==> src/rtl/tone_gen.sv <==
// tone_gen: note/octave to square-wave tone generator with writable divider table.
// Preset-load counter advances on EN ticks; note changes land only at overflow.
module tone_gen #(
   parameter int CODE_W    = 11,
   parameter int IDX_W     = 4,
   parameter int NUM_NOTES = 16,
   parameter int OCT_W     = 2
) (
   input  logic              CLK,
   input  logic              RST,
   input  logic              EN,
   input  logic [IDX_W-1:0]  INX,
   input  logic [OCT_W-1:0]  OCT,
   input  logic              WR_EN,
   input  logic [IDX_W-1:0]  WR_ADDR,
   input  logic [CODE_W-1:0] WR_DATA,
   output logic              SPKS,
   output logic              OVF,
   output logic [CODE_W-1:0] CUR_CODE,
   output logic              RESTING
);

   localparam int AW = (NUM_NOTES > 1) ? $clog2(NUM_NOTES) : 1;
   localparam logic [CODE_W-1:0] ONES = '1;
   localparam logic [CODE_W:0]   FULL = {1'b1, {CODE_W{1'b0}}};
   localparam logic [CODE_W:0]   MIN_M = (CODE_W+1)'(2);
   localparam logic [0:0] ST_REST = 1'b0;
   localparam logic [0:0] ST_RUN  = 1'b1;

   function automatic logic [CODE_W-1:0] def_code(input int i);
      logic [11:0] v;
      case (i)
         0:  v = 12'h7FF;
         1:  v = 12'h305;
         2:  v = 12'h390;
         3:  v = 12'h40C;
         4:  v = 12'h45C;
         5:  v = 12'h4AD;
         6:  v = 12'h50A;
         7:  v = 12'h55C;
         8:  v = 12'h582;
         9:  v = 12'h5C8;
         10: v = 12'h606;
         11: v = 12'h640;
         12: v = 12'h656;
         13: v = 12'h684;
         14: v = 12'h69A;
         15: v = 12'h6C0;
         default: v = 12'hFFF;
      endcase
      if (i > 15) return ONES;
      return CODE_W'(v);
   endfunction

   logic [CODE_W-1:0] tbl [NUM_NOTES];
   logic              wr_ok;
   logic              rd_ok;
   logic [AW-1:0]     wr_idx;
   logic [AW-1:0]     rd_idx;
   logic [CODE_W-1:0] code;
   logic [CODE_W:0]   m;
   logic [CODE_W:0]   mk;
   logic [CODE_W:0]   sub;
   logic [CODE_W-1:0] preset_d;
   logic [CODE_W-1:0] preset_q;
   logic [CODE_W-1:0] cnt;
   logic [0:0]        state;

   assign wr_ok  = WR_EN && ({1'b0, WR_ADDR} < (IDX_W+1)'(NUM_NOTES));
   assign rd_ok  = {1'b0, INX} < (IDX_W+1)'(NUM_NOTES);
   assign wr_idx = AW'(WR_ADDR);
   assign rd_idx = AW'(INX);

   always_ff @(posedge CLK) begin
      if (RST) begin
         for (int i = 0; i < NUM_NOTES; i++) tbl[i] <= def_code(i);
      end else if (wr_ok) begin
         tbl[wr_idx] <= WR_DATA;
      end
   end

   // Shift the half-period length, not the code, so octaves are exact powers of two.
   always_comb begin
      code = rd_ok ? tbl[rd_idx] : ONES;
      m    = FULL - {1'b0, code};
      mk   = m >> OCT;
      if (mk < MIN_M) mk = MIN_M;
      sub      = FULL - mk;
      preset_d = (code == ONES) ? ONES : sub[CODE_W-1:0];
   end

   always_ff @(posedge CLK) begin
      if (RST) preset_q <= ONES;
      else     preset_q <= preset_d;
   end

   always_ff @(posedge CLK) begin
      if (RST) begin
         state    <= ST_REST;
         cnt      <= ONES;
         CUR_CODE <= ONES;
         SPKS     <= 1'b0;
         OVF      <= 1'b0;
      end else begin
         OVF <= 1'b0;
         if (EN) begin
            case (state)
               ST_REST: begin
                  if (preset_q != ONES) begin
                     cnt      <= preset_q;
                     CUR_CODE <= preset_q;
                     state    <= ST_RUN;
                  end
               end
               ST_RUN: begin
                  if (cnt != ONES) begin
                     cnt <= cnt + CODE_W'(1);
                  end else begin
                     OVF <= 1'b1;
                     if (preset_q == ONES) begin
                        state    <= ST_REST;
                        cnt      <= ONES;
                        CUR_CODE <= ONES;
                        SPKS     <= 1'b0;
                     end else begin
                        SPKS     <= ~SPKS;
                        cnt      <= preset_q;
                        CUR_CODE <= preset_q;
                     end
                  end
               end
               default: state <= ST_REST;
            endcase
         end
      end
   end

   assign RESTING = (state == ST_REST);

endmodule

==> config.mk <==
export PLATFORM = asap7
export DESIGN_NAME = tone_gen
export DESIGN_NICKNAME = d
export VERILOG_FILES = /design/src/rtl/tone_gen.sv
export SDC_FILE = /design/constraint.sdc
export NUM_CORES = 1
export LEC_CHECK = 0
export ABC_AREA = 1
export BUFFER_PORTS_ARGS = -buffer_cell BUFx2_ASAP7_75t_R
export CAP_MARGIN = 0
export CORE_MARGIN = 1
export CORE_UTILIZATION = 43
export CORNER = TC
export CTS_CLUSTER_SIZE = 24
export DETAILED_ROUTE_END_ITERATION = 7
export PLACE_DENSITY_LB_ADDON = 0.1
export SYNTH_ARGS = -nofsm -noshare
export SYNTH_HDL_FRONTEND = slang
export SYNTH_SLANG_ARGS = --single-unit
==> constraint.sdc <==
# times in ps, capacitances in fF
create_clock -name CLK -period 850 [get_ports CLK]
set_input_delay 42.5 -clock CLK [delete_from_list [all_inputs] [get_ports CLK]]
set_output_delay 42.5 -clock CLK [all_outputs]
set_load 0.5 [all_outputs]
Yosys cells after proc, flatten, opt, wreduce, memory -nomap -nowiden
Memory sizes are Yosys's and may differ from the RTL's.
Index checks and enable logic that the tools add are counted.
Storage, ports and cells
  register bits: 36
  memory bits (writable): 176
  memories kept: 1
  input bits: 25
  output and inout bits: 14
Operators by class
  equality and inequality tests: 6
  muxes and demuxes: 21
  bitwise operators: 4
  $lt $le $gt $ge: 1
  shift-type cells: 1
  $add $sub $neg: 3
  reductions and logical operators: 6
Memory list
  tbl: words 16, width 11, rd ports 1, clocked after Yosys merged registers in 0, wr ports 16, RTL line 55  | logic [CODE_W-1:0] tbl [NUM_NOTES];
Operators with widths (count)
  two-way mux 11 bit: 6
  case mux 11 bit (2 select lines): 2
  equality test 11 bit (second input constant): 2
  != test 11 bit (second input constant): 2
  < comparator 12 x 2 -> 1 bit (second input constant): 1
  right shift 12 x 2 -> 12 bit: 1
  subtractor 12 x 11 -> 12 bit (first input constant): 1
  adder 11 x 1 -> 11 bit (second input constant): 1
  two-way mux 1 bit: 11
  OR reduction 11 bit: 1
  subtractor 1 x 11 -> 11 bit (first input constant): 1
  AND reduction 3 bit: 2
  two-way mux 4 bit: 1
  inverter 1 bit: 4
  OR reduction 3 bit: 1
  != test 2 x 1 -> 1 bit (second input constant): 1
  != test 2 bit (second input constant): 1
  case mux 1 bit (2 select lines): 1
  AND reduction 2 bit: 1
  OR reduction 2 bit: 1

Logic depth before layout (Yosys ltp)
Gate-level depths: netlist of the first run.
An unclocked memory read counts as a cell.
  word-level depth: 6
  mapped depth: 23
  mapped depth without buffers: 21

Least setup slack after synthesis of the first run
No wires, ideal clock.
  kind: input to register
  start point: input INX[1]
  end point: register preset_q[4]
  cell stages on the path: 23
  path slack: 366.4 ps
  data arrival time: 462.5 ps
  path buffers: 2
  required time: 828.9 ps
  cells stage by stage: BUFx12f -> INVx6 -> BUFx12f -> AOI21x1 -> OAI21x1 -> AOI21x1 -> NAND2x1 -> NAND2x1 -> NOR2x1 -> NAND2x2 -> NOR2x2 -> NOR2x2 -> INVx2 -> AOI21x1 -> OAI21x1 -> NAND2x1 -> NAND2x1 -> INVx2 -> NAND2x2 -> OAI21x1 -> NOR2x2 -> AND2x2 -> OAI21x1
Between the ends
  word-level cells in the longest chain between the ends: 6
RTL lines
  start, declared: RTL line 12  | input logic [IDX_W-1:0] INX,
  memory read (16 x 11 bit) (*)
  subtractor 12 x 11 -> 12 bit: RTL line 85  | m = FULL - {1'b0, code};
  right shift 12 x 2 -> 12 bit: RTL line 86  | mk = m >> OCT;
  < comparator 12 x 2 -> 1 bit: RTL line 87  | if (mk < MIN_M) mk = MIN_M;
  two-way mux 11 bit: RTL line 87
  subtractor 1 x 11 -> 11 bit: RTL line 88  | sub = FULL - mk;
  end signal, assigned: RTL line 94  | else preset_q <= preset_d;
  end, declared: RTL line 65  | logic [CODE_W-1:0] preset_q;
Mark *: on every way between the ends. The rest lies on a longest branch, timed or not.
A chain may end at the register's enable or synchronous reset.

Worst setup path after layout of the first run
  start point: input INX[0]
  end point: register preset_q[4]
Same word-level chain as after synthesis.

==> impl.org, run 1 <==
** Outcome
- The run finished, with violations left.
- Failing checks :: slew limit

** Timing
- At the pin with the least slew margin, the transition time is 357.8 ps.
- Accumulated negative setup slack :: 0 ps
- Final clock period utilization by the worst path :: between 60% and 70%
- Setup violations remaining at the end of the flow were counted as 0.
- Between clock sinks in the finished design, the worst skew comes to 8.175 ps.
- For this run, the top clock speed supported by timing is 1687 MHz.
- Minimum period implied by the final worst setup slack :: 592.8 ps
- Setup repair after global routing left no endpoint under its margin.
- Worst hold slack after final layout :: ~11 ps
- Minimum setup slack in the final design :: ~260 ps
- The total count of max-transition violations in the final report came to 50.
- Final Hold Viols :: 0
- Relative slew margins :: -11.82%

** Global route
- The first global-routing pass estimated about 5.8 mm of wire.
- GRT Total Usage :: between 10% and 20%
- The via count of the first global-routing pass is between 9,000 and 10,000.
- Entering global routing, the biggest net connects roughly 100 pins.
- The total overflow left after global routing is 0.

** Clock tree
- Gates resized during post-CTS repair numbered 0.
- The longest clock path from root to sink contains 3 buffers.
- Number of buffers added by the clock tree synthesis step :: 27
- CTS built an H-tree with a depth of 1.
- In this run the post-CTS setup repair buffer count came out at 0.
- Clock tree from TritonCTS :: done
- Clock-pin slew reported for the worst setup and hold paths after clock tree synthesis :: between 10 and 15 ps
- Root buffer cell :: BUFx4_ASAP7_75t_R
- CTS saw ~210 sinks.
- In this run, post-CTS hold repair placed 25 buffers.
- The later pin in the worst-skew pair is clocked with a latency of between 100 and 150 ps.

** Setup path
- Along the worst path, the maximum fanout reaches 100.
- STA puts the critical path data arrival time at approximately 670 ps.
- Critical setup path kind :: primary input to flop
- The slowest stage of the critical path is the NAND2x1_ASAP7_75t_R cell.
- STA classifies the critical path startpoint as a primary input.
- The worst setup path is captured at a flop.
- Req. time, crit path :: about 930 ps
- Cells traversed along the worst timing path :: BUFx3 -> BUFx6f -> NAND2x1 -> AOI21x1 -> OAI21x1 -> AOI22x1 -> NAND2x1 -> NOR2x2 -> NAND2x1 -> OAI21x1 -> AOI21x1 -> NOR2x1 -> AOI21x1 -> NAND2x1 -> INVx2 -> NAND2x2 -> OAI21x1 -> NOR2x2 -> AND2x2 -> OAI21x1
- For this run, the slowest stage of the critical path takes roughly 68 ps.

** Final layout
- Layout net count :: around 1,300
- Count of inserted antenna diode cells :: 0
- Compared with the post-synthesis result, the final layout area differs by 4.138%.
- The post-route netlist has between 10% and 20% of its cells at a drive strength greater than 1.

** Synthesis
- Count of mapped cells out of synthesis :: around 1,200
- Summing the areas of all compound-gate instances in the mapped netlist gives 35.00% of the synthesized area.
- Register bit count reported by yosys :: around 210
- Dividing the synthesized area by the synthesized cell count gives 0.1313 um2.
- Syn. warnings :: 1
- The synthesized netlist contains 36 unique library cells.
- Of the total synthesized cell area, the portion taken by XOR and XNOR cells is less than 1%.
- Area of the mapped netlist :: between 150 and 200 um2
- Summing the areas of all fa, ha and maj instances in the mapped netlist gives 0% of the synthesized area.
- Synthesis produced a netlist with a net count of 1,254.
- Sequential elements use between 30% and 40% of the synthesized area.
- In the synthesized netlist the dominant register cell turns out to be DFFHQNx1_ASAP7_75t_R.
- Of the total synthesized cell area, the portion taken by AND, OR, NAND and NOR gates is ~15%.
- Combinational family with the most area after synthesis :: compound AO/OA/AOI/OAI gates
- After synthesis, the share of flip-flops with an asynchronous set or reset is 0%.

** Die
- Y dimension of the die :: between 20 and 25 um
- Pin placement for this block handled 39 I/O pins.
- Cell Rows :: approximately 70
- Initial Util :: 43.54%
- Area inside the core boundary :: around 370 um2
- The floorplan step defined a die boundary enclosing about 460 um2.
- Overall die width :: between 20 and 25 um

** Route
- For this block, the via count after detailed routing is approximately 11,000.
- Routed wire length per instance :: between 2 and 3 um
- DRT antenna net count :: 0
- The final layout contains routed wiring with a total length of between 3 and 4 mm.
- For this run, design rule violations remaining after detail routing come to 0.
- First-pass detailed-route iteration total :: 4
- In the routed layout, each cell is associated on average with a via count of ~8.0.
- 1st-iter DRT viols :: 192

** Pwr
- Worst-case vdd ir drop :: approximately 1.1 mV
- Areal power density over the cells :: approximately 4000 nW/um2
- For this design the static power due to leakage is 133.0 nW.
- Overall power consumption :: 680.6 uW

** Flow run
- Reported max-cap violation count :: 0

** Placement
- Detailed placement finished with a half-perimeter wire length of between 2 and 3 mm.
- Worst-case setup slack after placement :: 219.7 ps
- Buffers placed on the I/O ports in this run total 38.
- Routability-driven placement finished with a final weighted congestion of 0.5743.

** Hold path
- In this run the worst hold path is classified as primary input to flop.
-- sequential cells by signal, summed over array words and instances, names as in the netlist --
name and count:
CUR_CODE 11, OVF 1, SPKS 1, cnt 11, preset_q 11, state 1, tbl 176
-- Yosys cell counts, types with 11 or more instances --
| cell | number | share of area, % |
|---|---|---|
| AND3x1_ASAP7_75t_R | 13 | 0.70 |
| BUFx12f_ASAP7_75t_R | 11 | 1.8 |
| AOI21x1_ASAP7_75t_R | 117 | 8.5 |
| AND2x2_ASAP7_75t_R | 39 | 2.1 |
| AO21x1_ASAP7_75t_R | 105 | 5.7 |
| NAND2x1_ASAP7_75t_R | 83 | 4.5 |
| AO32x1_ASAP7_75t_R | 98 | 7.1 |
| OAI21x1_ASAP7_75t_R | 68 | 4.9 |
| INVx1_ASAP7_75t_R | 169 | 4.6 |
| AOI22x1_ASAP7_75t_R | 86 | 7.8 |
| BUFx2_ASAP7_75t_R | 58 | 2.6 |
| DFFHQNx1_ASAP7_75t_R | 212 | 38 |
| NOR2x1_ASAP7_75t_R | 71 | 3.8 |
| NAND2x2_ASAP7_75t_R | 17 | 1.5 |
-- final cells by class --
type / instances / area [um2]
Timing Repair Buffer: 76 / 5.817
Inverter: 177 / 7.975
Fill cell: 1928 / 202.5
Clock inverter: 1 / 0.07290
Multi-Input combinational cell: 747 / 81.78
Tap cell: 142 / 4.141
Clock buffer: 45 / 6.444
Sequential cell: 212 / 61.82
-- layer usage --
layer  wire length, um  share of wire (%)  up-vias  track usage (%)
M6                   0                  0        0                0
M3                1946                 50      492            21.09
M2                1651                 42     6415            25.09
M5                  70                1.8        0            1.439
M7                   0                  0        -                0
M1                   -                  -     4279                -
M4                 252                6.4       67            2.064
-- cell usage in the layout, fill, tap and decap left out, drive strengths merged, types with 7 or more instances in the layout --
cell and instances:
AO32 98, NOR2 80, AND2 39, AOI21 117, AND3 13, OR3 7
NAND2 100, BUF 121, AO21 105, AOI22 86, OA21 10, DFFHQN 212
NAND3 7, INV 178, OAI21 68
-- metrics by stage --
| stage | area (um2) | util (%) | instances |
|---|---|---|---|
| CTS | 167.8 | 45.29 | 1397 |
| detailed placement | 159.5 | 43.04 | 1326 |
| finish | 168.0 | 45.35 | 1400 |
| floorplan | 161.4 | - | 1229 |
| global route | 168.0 | 45.35 | 1400 |
| global placement | 159.5 | 43.04 | 1326 |
-- worst paths after layout --
path                            depth (start not counted)        from  slack (ps)            to
worst min register to register                          1  tbl[0][10]          52    tbl[0][10]
worst max register to register                         20   tbl[1][0]         340   preset_q[4]
worst min-delay path                                    3      OCT[0]          11  preset_q[10]
worst max-delay path                                   20      INX[0]         257   preset_q[4]
-- cell families after synthesis --
logic type,count (synthesis)
AOI/OAI and AO/OA,489
xor gates and xnor gates,2
buffers and inverters,270
DFF,212
and+or+nand+nor,256
-- worst max-delay path: cells and delay by family --
family          cells  cell delay [ps]
simple gates        9              271
buf+inv             3               69
compound gates      8              181
-- power breakdown --
group          leakage, nW  internal [mW]  total [mW]  switching (mW)
combinational         78.5         0.0402       0.121          0.0803
clock                 8.45          0.139       0.247           0.108
sequential            46.0          0.309       0.313         0.00446
No activity file was read; power rests on OpenSTA's default activity.
==> run 2: changes to the inputs <==
- clock period: 850 -> 609 ps (I/O delays scaled with it)
==> impl.org, run 2 (same netlist as run 1, synthesis figures left out) <==
** Die
- The area enclosed by the die boundary was 456.8 um2 (unchanged).
- The chip height came to 21.37 um (unchanged).
- Cell Rows :: 71 (unchanged)
- The top-level I/O count is 39 (unchanged).
- The core area came to 370.6 um2 (unchanged).
- The width of the chip was 21.37 um (unchanged).
- Initial Util :: 43.54% (unchanged)

** Placement
- The detailed-placement wirelength estimate is 2.694 mm (+4.0%).
- Global placement routability congestion :: 0.5823 (+1.4%)
- The quantity of I/O buffers inserted on ports was 38 (unchanged).

** Clock tree
- The total clock sinks was 212 (unchanged).
- Clk Latency, worst-skew pair :: 99 ps (-3 ps)
- The tree is rooted in a BUFx4_ASAP7_75t_R.
- Clock tree from TritonCTS :: done
- H-tree depth :: 1 (unchanged)
- The clock input transition at the sequential cells of the worst setup and hold paths was 16 ps (about the same).
- The maximum count of clock buffers along a single path is 3 (unchanged).
- The number of gates given a new drive strength after cts was 0 (unchanged).
- The clock buffer count from CTS was 26 (-3.7%).

** Timing
- The transition time at the pin with the least slew margin is 216.7 ps (-141.1 ps).
- Final Skew :: 6.063 ps (-2.112 ps)
- The post-route setup TNS was 0 ps (unchanged).
- The worst-case hold slack came to 7.715 ps (-2.844 ps).
- Final setup violation count :: 0 (unchanged)
- Setup repair after global routing left no endpoint under its margin.
- The final count of hold timing violations was 0 (unchanged).
- Based on the critical path, the design can be clocked at up to 1994 MHz.
- The total count of max-transition violations in the final report is 0 (-100%).
- The worst path needs 501.4 ps of the cycle, external delays included.
- In the finished design, the share of the clock period the worst path needs comes to 82.33%.
- The worst slew margin relative to its limit was 32.27% (+44 points).

** Pwr
- Worst-case vdd ir drop :: 1.827 mV (+67%)
- The reported leakage power is 135.8 nW (+2.1%).
- Areal power density over the cells :: 5493 nW/um2 (+36%)

** Setup path
- The data arrival time of the critical path is 583 ps (-92 ps).
- The cell depth of the worst flop-to-flop path came to 20 (unchanged).
- The worst setup path is launched from a flop.
- Req. time, crit path :: 691 ps (-241 ps)
- Among the stages of the critical path, the cell type that occurs most often is NAND2x1_ASAP7_75t_R.
- STA classifies the critical path endpoint as a flop.
- Cells traversed along the worst timing path :: NAND2x1 -> AOI21x1 -> OAI21x1 -> NAND2x1 -> NAND2x1 -> NOR2x1 -> NAND2x2 -> NOR2x2 -> NOR2x2 -> INVx2 -> AOI21x1 -> OAI21x1 -> NAND2x1 -> NAND2x1 -> INVx2 -> NAND2x2 -> OAI21x1 -> NOR2x2 -> AND2x2 -> OAI21x1
- Crit Path Max Fanout :: 6 (-94%)
- The worst setup path is of the flop to flop kind.
- Peak per-stage delay on the critical path :: 63 ps (-5 ps)
- CP max-delay cell :: DFFHQNx1_ASAP7_75t_R

** Hold path
- Min-Delay Path Depth :: 4 (+1)
- Type of the tightest min-delay check :: primary input to flop

** Route
- The iteration-0 DRC count of the detailed router is 243 (+27%).
- First-pass detailed-route iteration total :: 4 (unchanged)
- The M2 wire length is 1.649 mm (-0.12%).
- M3 routed wirelength :: 2.002 mm (+2.9%)
- The detailed-route wire length came to 4.002 mm (+2.1%).
- Via count normalized by instance count :: 7.994 (-0.54%)
- The count of antenna-violating nets left after detailed routing was 0 (unchanged).
- Routed wire length per instance :: 2.822 um (+0.80%)
- Total DRC errors in the routed layout :: 0 (unchanged)
- The amount of wire on M4 after detailed routing came to 292 um (+16%).
- The total via count in the routed design is 11,340 (+0.74%).

** Final layout
- Register with the most flip-flops :: tbl
- Most frequent cells in the layout :: DFFHQNx1_ASAP7_75t_R (212), INVx1_ASAP7_75t_R (169), AOI21x1_ASAP7_75t_R (117)
- Layout net count :: 1,288 (+1.7%)
- Area grow syn2layout :: 5.313%
- Largest register FFs :: 176 (unchanged)
- Share of post-route cells with drive strength above 1 :: 17.87% (+1.2 points)
- Leaving out fill and tap cells, the most frequent cell in the layout is DFFHQNx1_ASAP7_75t_R.
- Count of inserted antenna diode cells :: 0 (unchanged)

** Global route
- Number of global-route vias before repair :: 10,110 (+1.9%)
- The remaining global-route overflow is 0 (unchanged).
- Maximum number of pins on one net before global-route repair :: 55 (-46%)
- The global router's overall resource usage was 10.51% (+0.23 points).
- First-pass GRT wire length :: 5.983 mm (+2.7%)

** Outcome
- Outcome :: complete, no violations

** Flow run
- The total of max-cap violations was 0 (unchanged).
==> run 2: layout make-up <==
cell class / count / area, um2
multi-input combinational: 747 / 81.78
inverter: 177 / 7.975
tap: 142 / 4.141
sequential: 212 / 61.82
clock buffer: 41 / 5.963
fill: 1937 / 200.7
timing repair buffer: 99 / 8.267
==> run 2: worst paths after layout <==
path	start	slack [ps]	end
min reg2reg	tbl[12][9]	52	tbl[12][9]
max reg2reg	tbl[9][3]	108	preset_q[4]
max	tbl[9][3]	108	preset_q[4]
min	WR_DATA[6]	8	tbl[5][6]
==> run 2: routing by layer <==
metal	share of wire, %	GRT usage, %	vias up
M3	50	21.89	477
M1	-	-	4320
M5	1.4	1.359	0
M2	41	25.47	6477
M7	0	0	-
M4	7.3	2.004	62
M6	0	0	0
==> run 2: worst max-delay path: cells and delay by family (launching register included) <==
kind	cells	cell delay [ps]
AOI/OAI and AO/OA	6	118
buffers and inverters	2	29
DFF	1	63
and+or+nand+nor	12	267
==> run 2: what timing repair did <==
action | in CTS | in global routing
hold endpoints to repair | 109 | 5
setup buffers | 0 | 0
hold buffers | 40 | 2
setup endpoints to repair | 0 | 0
==> run 2: stage by stage <==
stage	worst slack [ps]	std cells	power [mW]	utilization (%)	instance area [um2]
after global routing	89.30	1418	0.9599	45.86	169.9
after global placement	59.15	1335	0.6170	43.42	160.9
after floorplan	137.5	1229	0.5977	-	161.4
after CTS	112.0	1416	0.9367	45.82	169.8
final	107.6	1418	0.9335	45.86	169.9
after detailed placement	54.66	1335	0.6172	43.42	160.9
==> run 2: report_power, final <==
part	switching (mW)	total (mW)	internal [mW]	leakage (nW)
clock	0.145	0.325	0.180	7.79
combinational	0.114	0.172	0.0581	82.0
sequential	0.00626	0.437	0.431	46.0
==> run 3: changes to the inputs <==
- clock period: 609 -> 410 ps (I/O delays scaled with it)
==> impl.org, run 3 (same netlist as run 1, synthesis figures left out) <==
** Outcome
- Failing checks :: setup timing
- The run finished, with violations left.

** Final layout
- The fill cell instance count of the final layout was 2,017 (+4.1%).
- Area grow syn2layout :: 16.60%
- The number of flip-flops under the largest register name came to 176 (unchanged).
- tbl holds more flip-flops than any other register.
- The count of nets after finishing is 1,486 (+15%).
- Share of post-route cells with drive strength above 1 :: 29.08% (+11 points)
- The register cell area after layout is 61.82 um2 (unchanged).
- The diode insertion count for antenna repair came to 0 (unchanged).
- Most common library cell in the layout ignoring fill and taps :: DFFHQNx1_ASAP7_75t_R
- Most frequent cells in the layout :: DFFHQNx1_ASAP7_75t_R (212), BUFx3_ASAP7_75t_R (175), INVx1_ASAP7_75t_R (168)
- Post-route non-filler standard cell count :: 1,614 (+14%)
- Area of the multi-input gates :: 81.91 um2 (+0.16%)

** Setup path
- Critical path capture point type :: flop
- The number of buffer and inverter stages on the critical path is 2 (unchanged).
- Among cell families on the critical path, the largest total delay comes from simple AND/OR/NAND/NOR gates.
- The required time reported for the critical path endpoint came to 495 ps (-196 ps).
- Crit start category :: flop
- The data arrival time of the critical path came to 537 ps (-46 ps).
- CP max-delay cell :: DFFHQNx1_ASAP7_75t_R
- Critical setup path kind :: flop to flop
- The maximum single-stage delay on the critical path is 56 ps (-7 ps).
- Flop-to-flop setup slack :: -42 ps (-149 ps)
- In this run the worst setup path begins at tbl[4][3].
- Levels on crit path :: 20 (unchanged)
- The cell depth of the worst flop-to-flop path came to 20 (unchanged).
- The highest net fanout along the worst path is 6 (unchanged).
- Source of the worst register-to-register timing path :: tbl[4][3]
- Traced cell by cell, the critical path runs through AOI21x1 -> OAI21x1 -> AOI21x1 -> NAND2x1 -> NAND2x1 -> NOR2x1 -> NAND2x2 -> NOR2x2 -> NOR2x2 -> INVx2 -> AOI21x1 -> OAI21x1 -> NAND2x2 -> NAND2x1 -> INVx1 -> NAND2x1 -> OAI21x1 -> NOR2x2 -> AND2x2 -> OAI21x1.

** Pwr
- The peak supply drop was 2.915 mV (+60%).
- Leak :: 166.4 nW (+23%)
- Areal power density over the cells :: 7744 nW/um2 (+41%)
- The power after layout is 1.457 mW (+56%).

** Global route
- The pin count of the biggest net entering global routing came to 29 (-47%).
- The via count of the first global-routing pass was 10,980 (+8.6%).
- The global-route wire length before repair was 6.279 mm (+4.9%).
- GRT Total Usage :: 11.03% (+0.52 points)
- Total grt overflow :: 0 (unchanged)

** Die
- The width of the chip was 21.37 um (unchanged).
- Y dimension of the die :: 21.37 um (unchanged)
- The core area came to 370.6 um2 (unchanged).
- The top-level I/O count is 39 (unchanged).
- Initial Util :: 43.54% (unchanged)
- The area enclosed by the die boundary was 456.8 um2 (unchanged).
- Cell Rows :: 71 (unchanged)

** Clock tree
- The total clock sinks is 212 (unchanged).
- Root buffer cell :: BUFx4_ASAP7_75t_R
- The clock input transition at the sequential cells of the worst setup and hold paths was 15 ps (about the same).
- H-tree depth :: 1 (unchanged)
- The clock buffer count from CTS is 28 (+7.7%).
- Deepest clock path buffer count :: 3 (unchanged)
- The clock insertion delay at the later pin of the skew report is 105 ps (+6 ps).
- Clock tree from TritonCTS :: done

** Route
- The count of antenna-violating nets left after detailed routing came to 0 (unchanged).
- The detailed-route wire length is 4.166 mm (+4.1%).
- Routed via count :: 12,140 (+7.1%)
- The total iterations of the first detailed-routing run is 4 (unchanged).
- Routed M2 length :: 1.736 mm (+5.3%)
- The number of remaining DRC errors came to 0 (unchanged).
- The amount of wire on M4 after detailed routing was 309 um (+5.8%).
- The routed wire length per instance was 2.581 um (-8.5%).
- The length of routed M3 wiring came to 2.039 mm (+1.8%).
- The iteration-0 DRC count of the detailed router came to 214 (-12%).
- Via count normalized by instance count :: 7.522 (-5.9%)

** Timing
- The transition time at the pin with the least slew margin was 195.4 ps (-21.33 ps).
- Setup repair after global routing could not meet its margin everywhere.
- Minimum setup slack in the final design :: -41.76 ps (-149.4 ps)
- The highest clock rate came to 2214 MHz (+11%).
- The fraction of the cycle the final worst path needs is 110.2% (+28 points).
- The final setup skew was 9.164 ps (+3.101 ps).
- Worst hold slack after final layout :: 4.834 ps (-2.881 ps)
- Accumulated negative setup slack :: -387.8 ps (-387.8 ps)
- Minimum period implied by the final worst setup slack :: 451.8 ps (-49.63 ps)
- Final setup violation count :: 11 (+11)
- The total count of max-transition violations in the final report came to 0 (unchanged).
- The worst slew margin relative to its limit is 38.94% (+6.7 points).
- Final Hold Viols :: 0 (unchanged)

** Placement
- Placed wire-length estimate :: 2.947 mm (+9.4%)
- The last weighted congestion value of the routability-driven placer is 0.5710 (-1.9%).
- Input/output buffers :: 38 (unchanged)
- The setup slack after placement was -90.33 ps (-145.0 ps).
- Placed cells :: 1,504 (+13%)

** Hold path
- Hold Startpoint :: OCT[1]
- Type of the tightest min-delay check :: primary input to flop
- The number of cells on the worst hold path is 7 (+3).

** Flow run
- Reported max-cap violation count :: 0 (unchanged)
-- run 3: cell count changes in the layout (fill, tap and decap cells not counted), sizes merged --
| cell | change |
|---|---|
| BUF | +194 |
| CKINVDC | +1 |
| INV | +1 |
-- run 3: power breakdown --
group	switching [mW]	internal, mW	leakage [nW]
combinational	0.178	0.121	112
clock	0.227	0.281	8.35
sequential	0.00883	0.640	46.0
-- run 3: per-layer routing --
metal	vias to the layer above	track usage [%]	share of wire, %
M7	-	0	0
M2	6831	26.98	42
M6	0	0	0
M4	76	2.234	7.4
M5	0	1.536	1.9
M1	4713	-	-
M3	520	22.60	49
-- run 3: final timing paths --
check / end
setup / recovery: preset_q[4]
hold / removal: preset_q[9]
setup reg to reg: preset_q[4]
hold reg to reg: tbl[6][10]
-- run 3: stage by stage --
stage | cell area [um2] | util [%]
after floorplan | 161.6 | -
after detailed placement | 176.4 | 47.60
after CTS | 187.5 | 50.59
final | 188.2 | 50.77
after global routing | 188.2 | 50.77
after global placement | 176.4 | 47.60
-- run 3: repair_timing --
| item | CTS | global route |
|---|---|---|
| endpoints found under the setup margin | 11 | 23 |
| gates resized for setup | 2 | 1 |
| pin swaps | 25 | 10 |
| endpoints found under the hold margin | 136 | 4 |
| setup buffers | 3 | 5 |
| hold buffers | 58 | 3 |
-- run 3: tightest hold or removal path: stages --
cell and delay (ps):
BUFx2_ASAP7_75t_R 14, BUFx2_ASAP7_75t_R 18, INVx2_ASAP7_75t_R 20, AOI21x1_ASAP7_75t_R 19
INVx1_ASAP7_75t_R 8, AOI21x1_ASAP7_75t_R 9, OAI21x1_ASAP7_75t_R 9
-- run 3: final cells by class --
| class | instances | share of cell area [%] |
|---|---|---|
| clock buffers | 39 | 3.224 |
| clock inverters | 2 | 0.2247 |
| inverters | 177 | 4.262 |
| multi-input cells | 747 | 43.53 |
| flip-flops and latches | 212 | 32.86 |
| well taps | 142 | 2.201 |
| repair buffers | 295 | 13.70 |
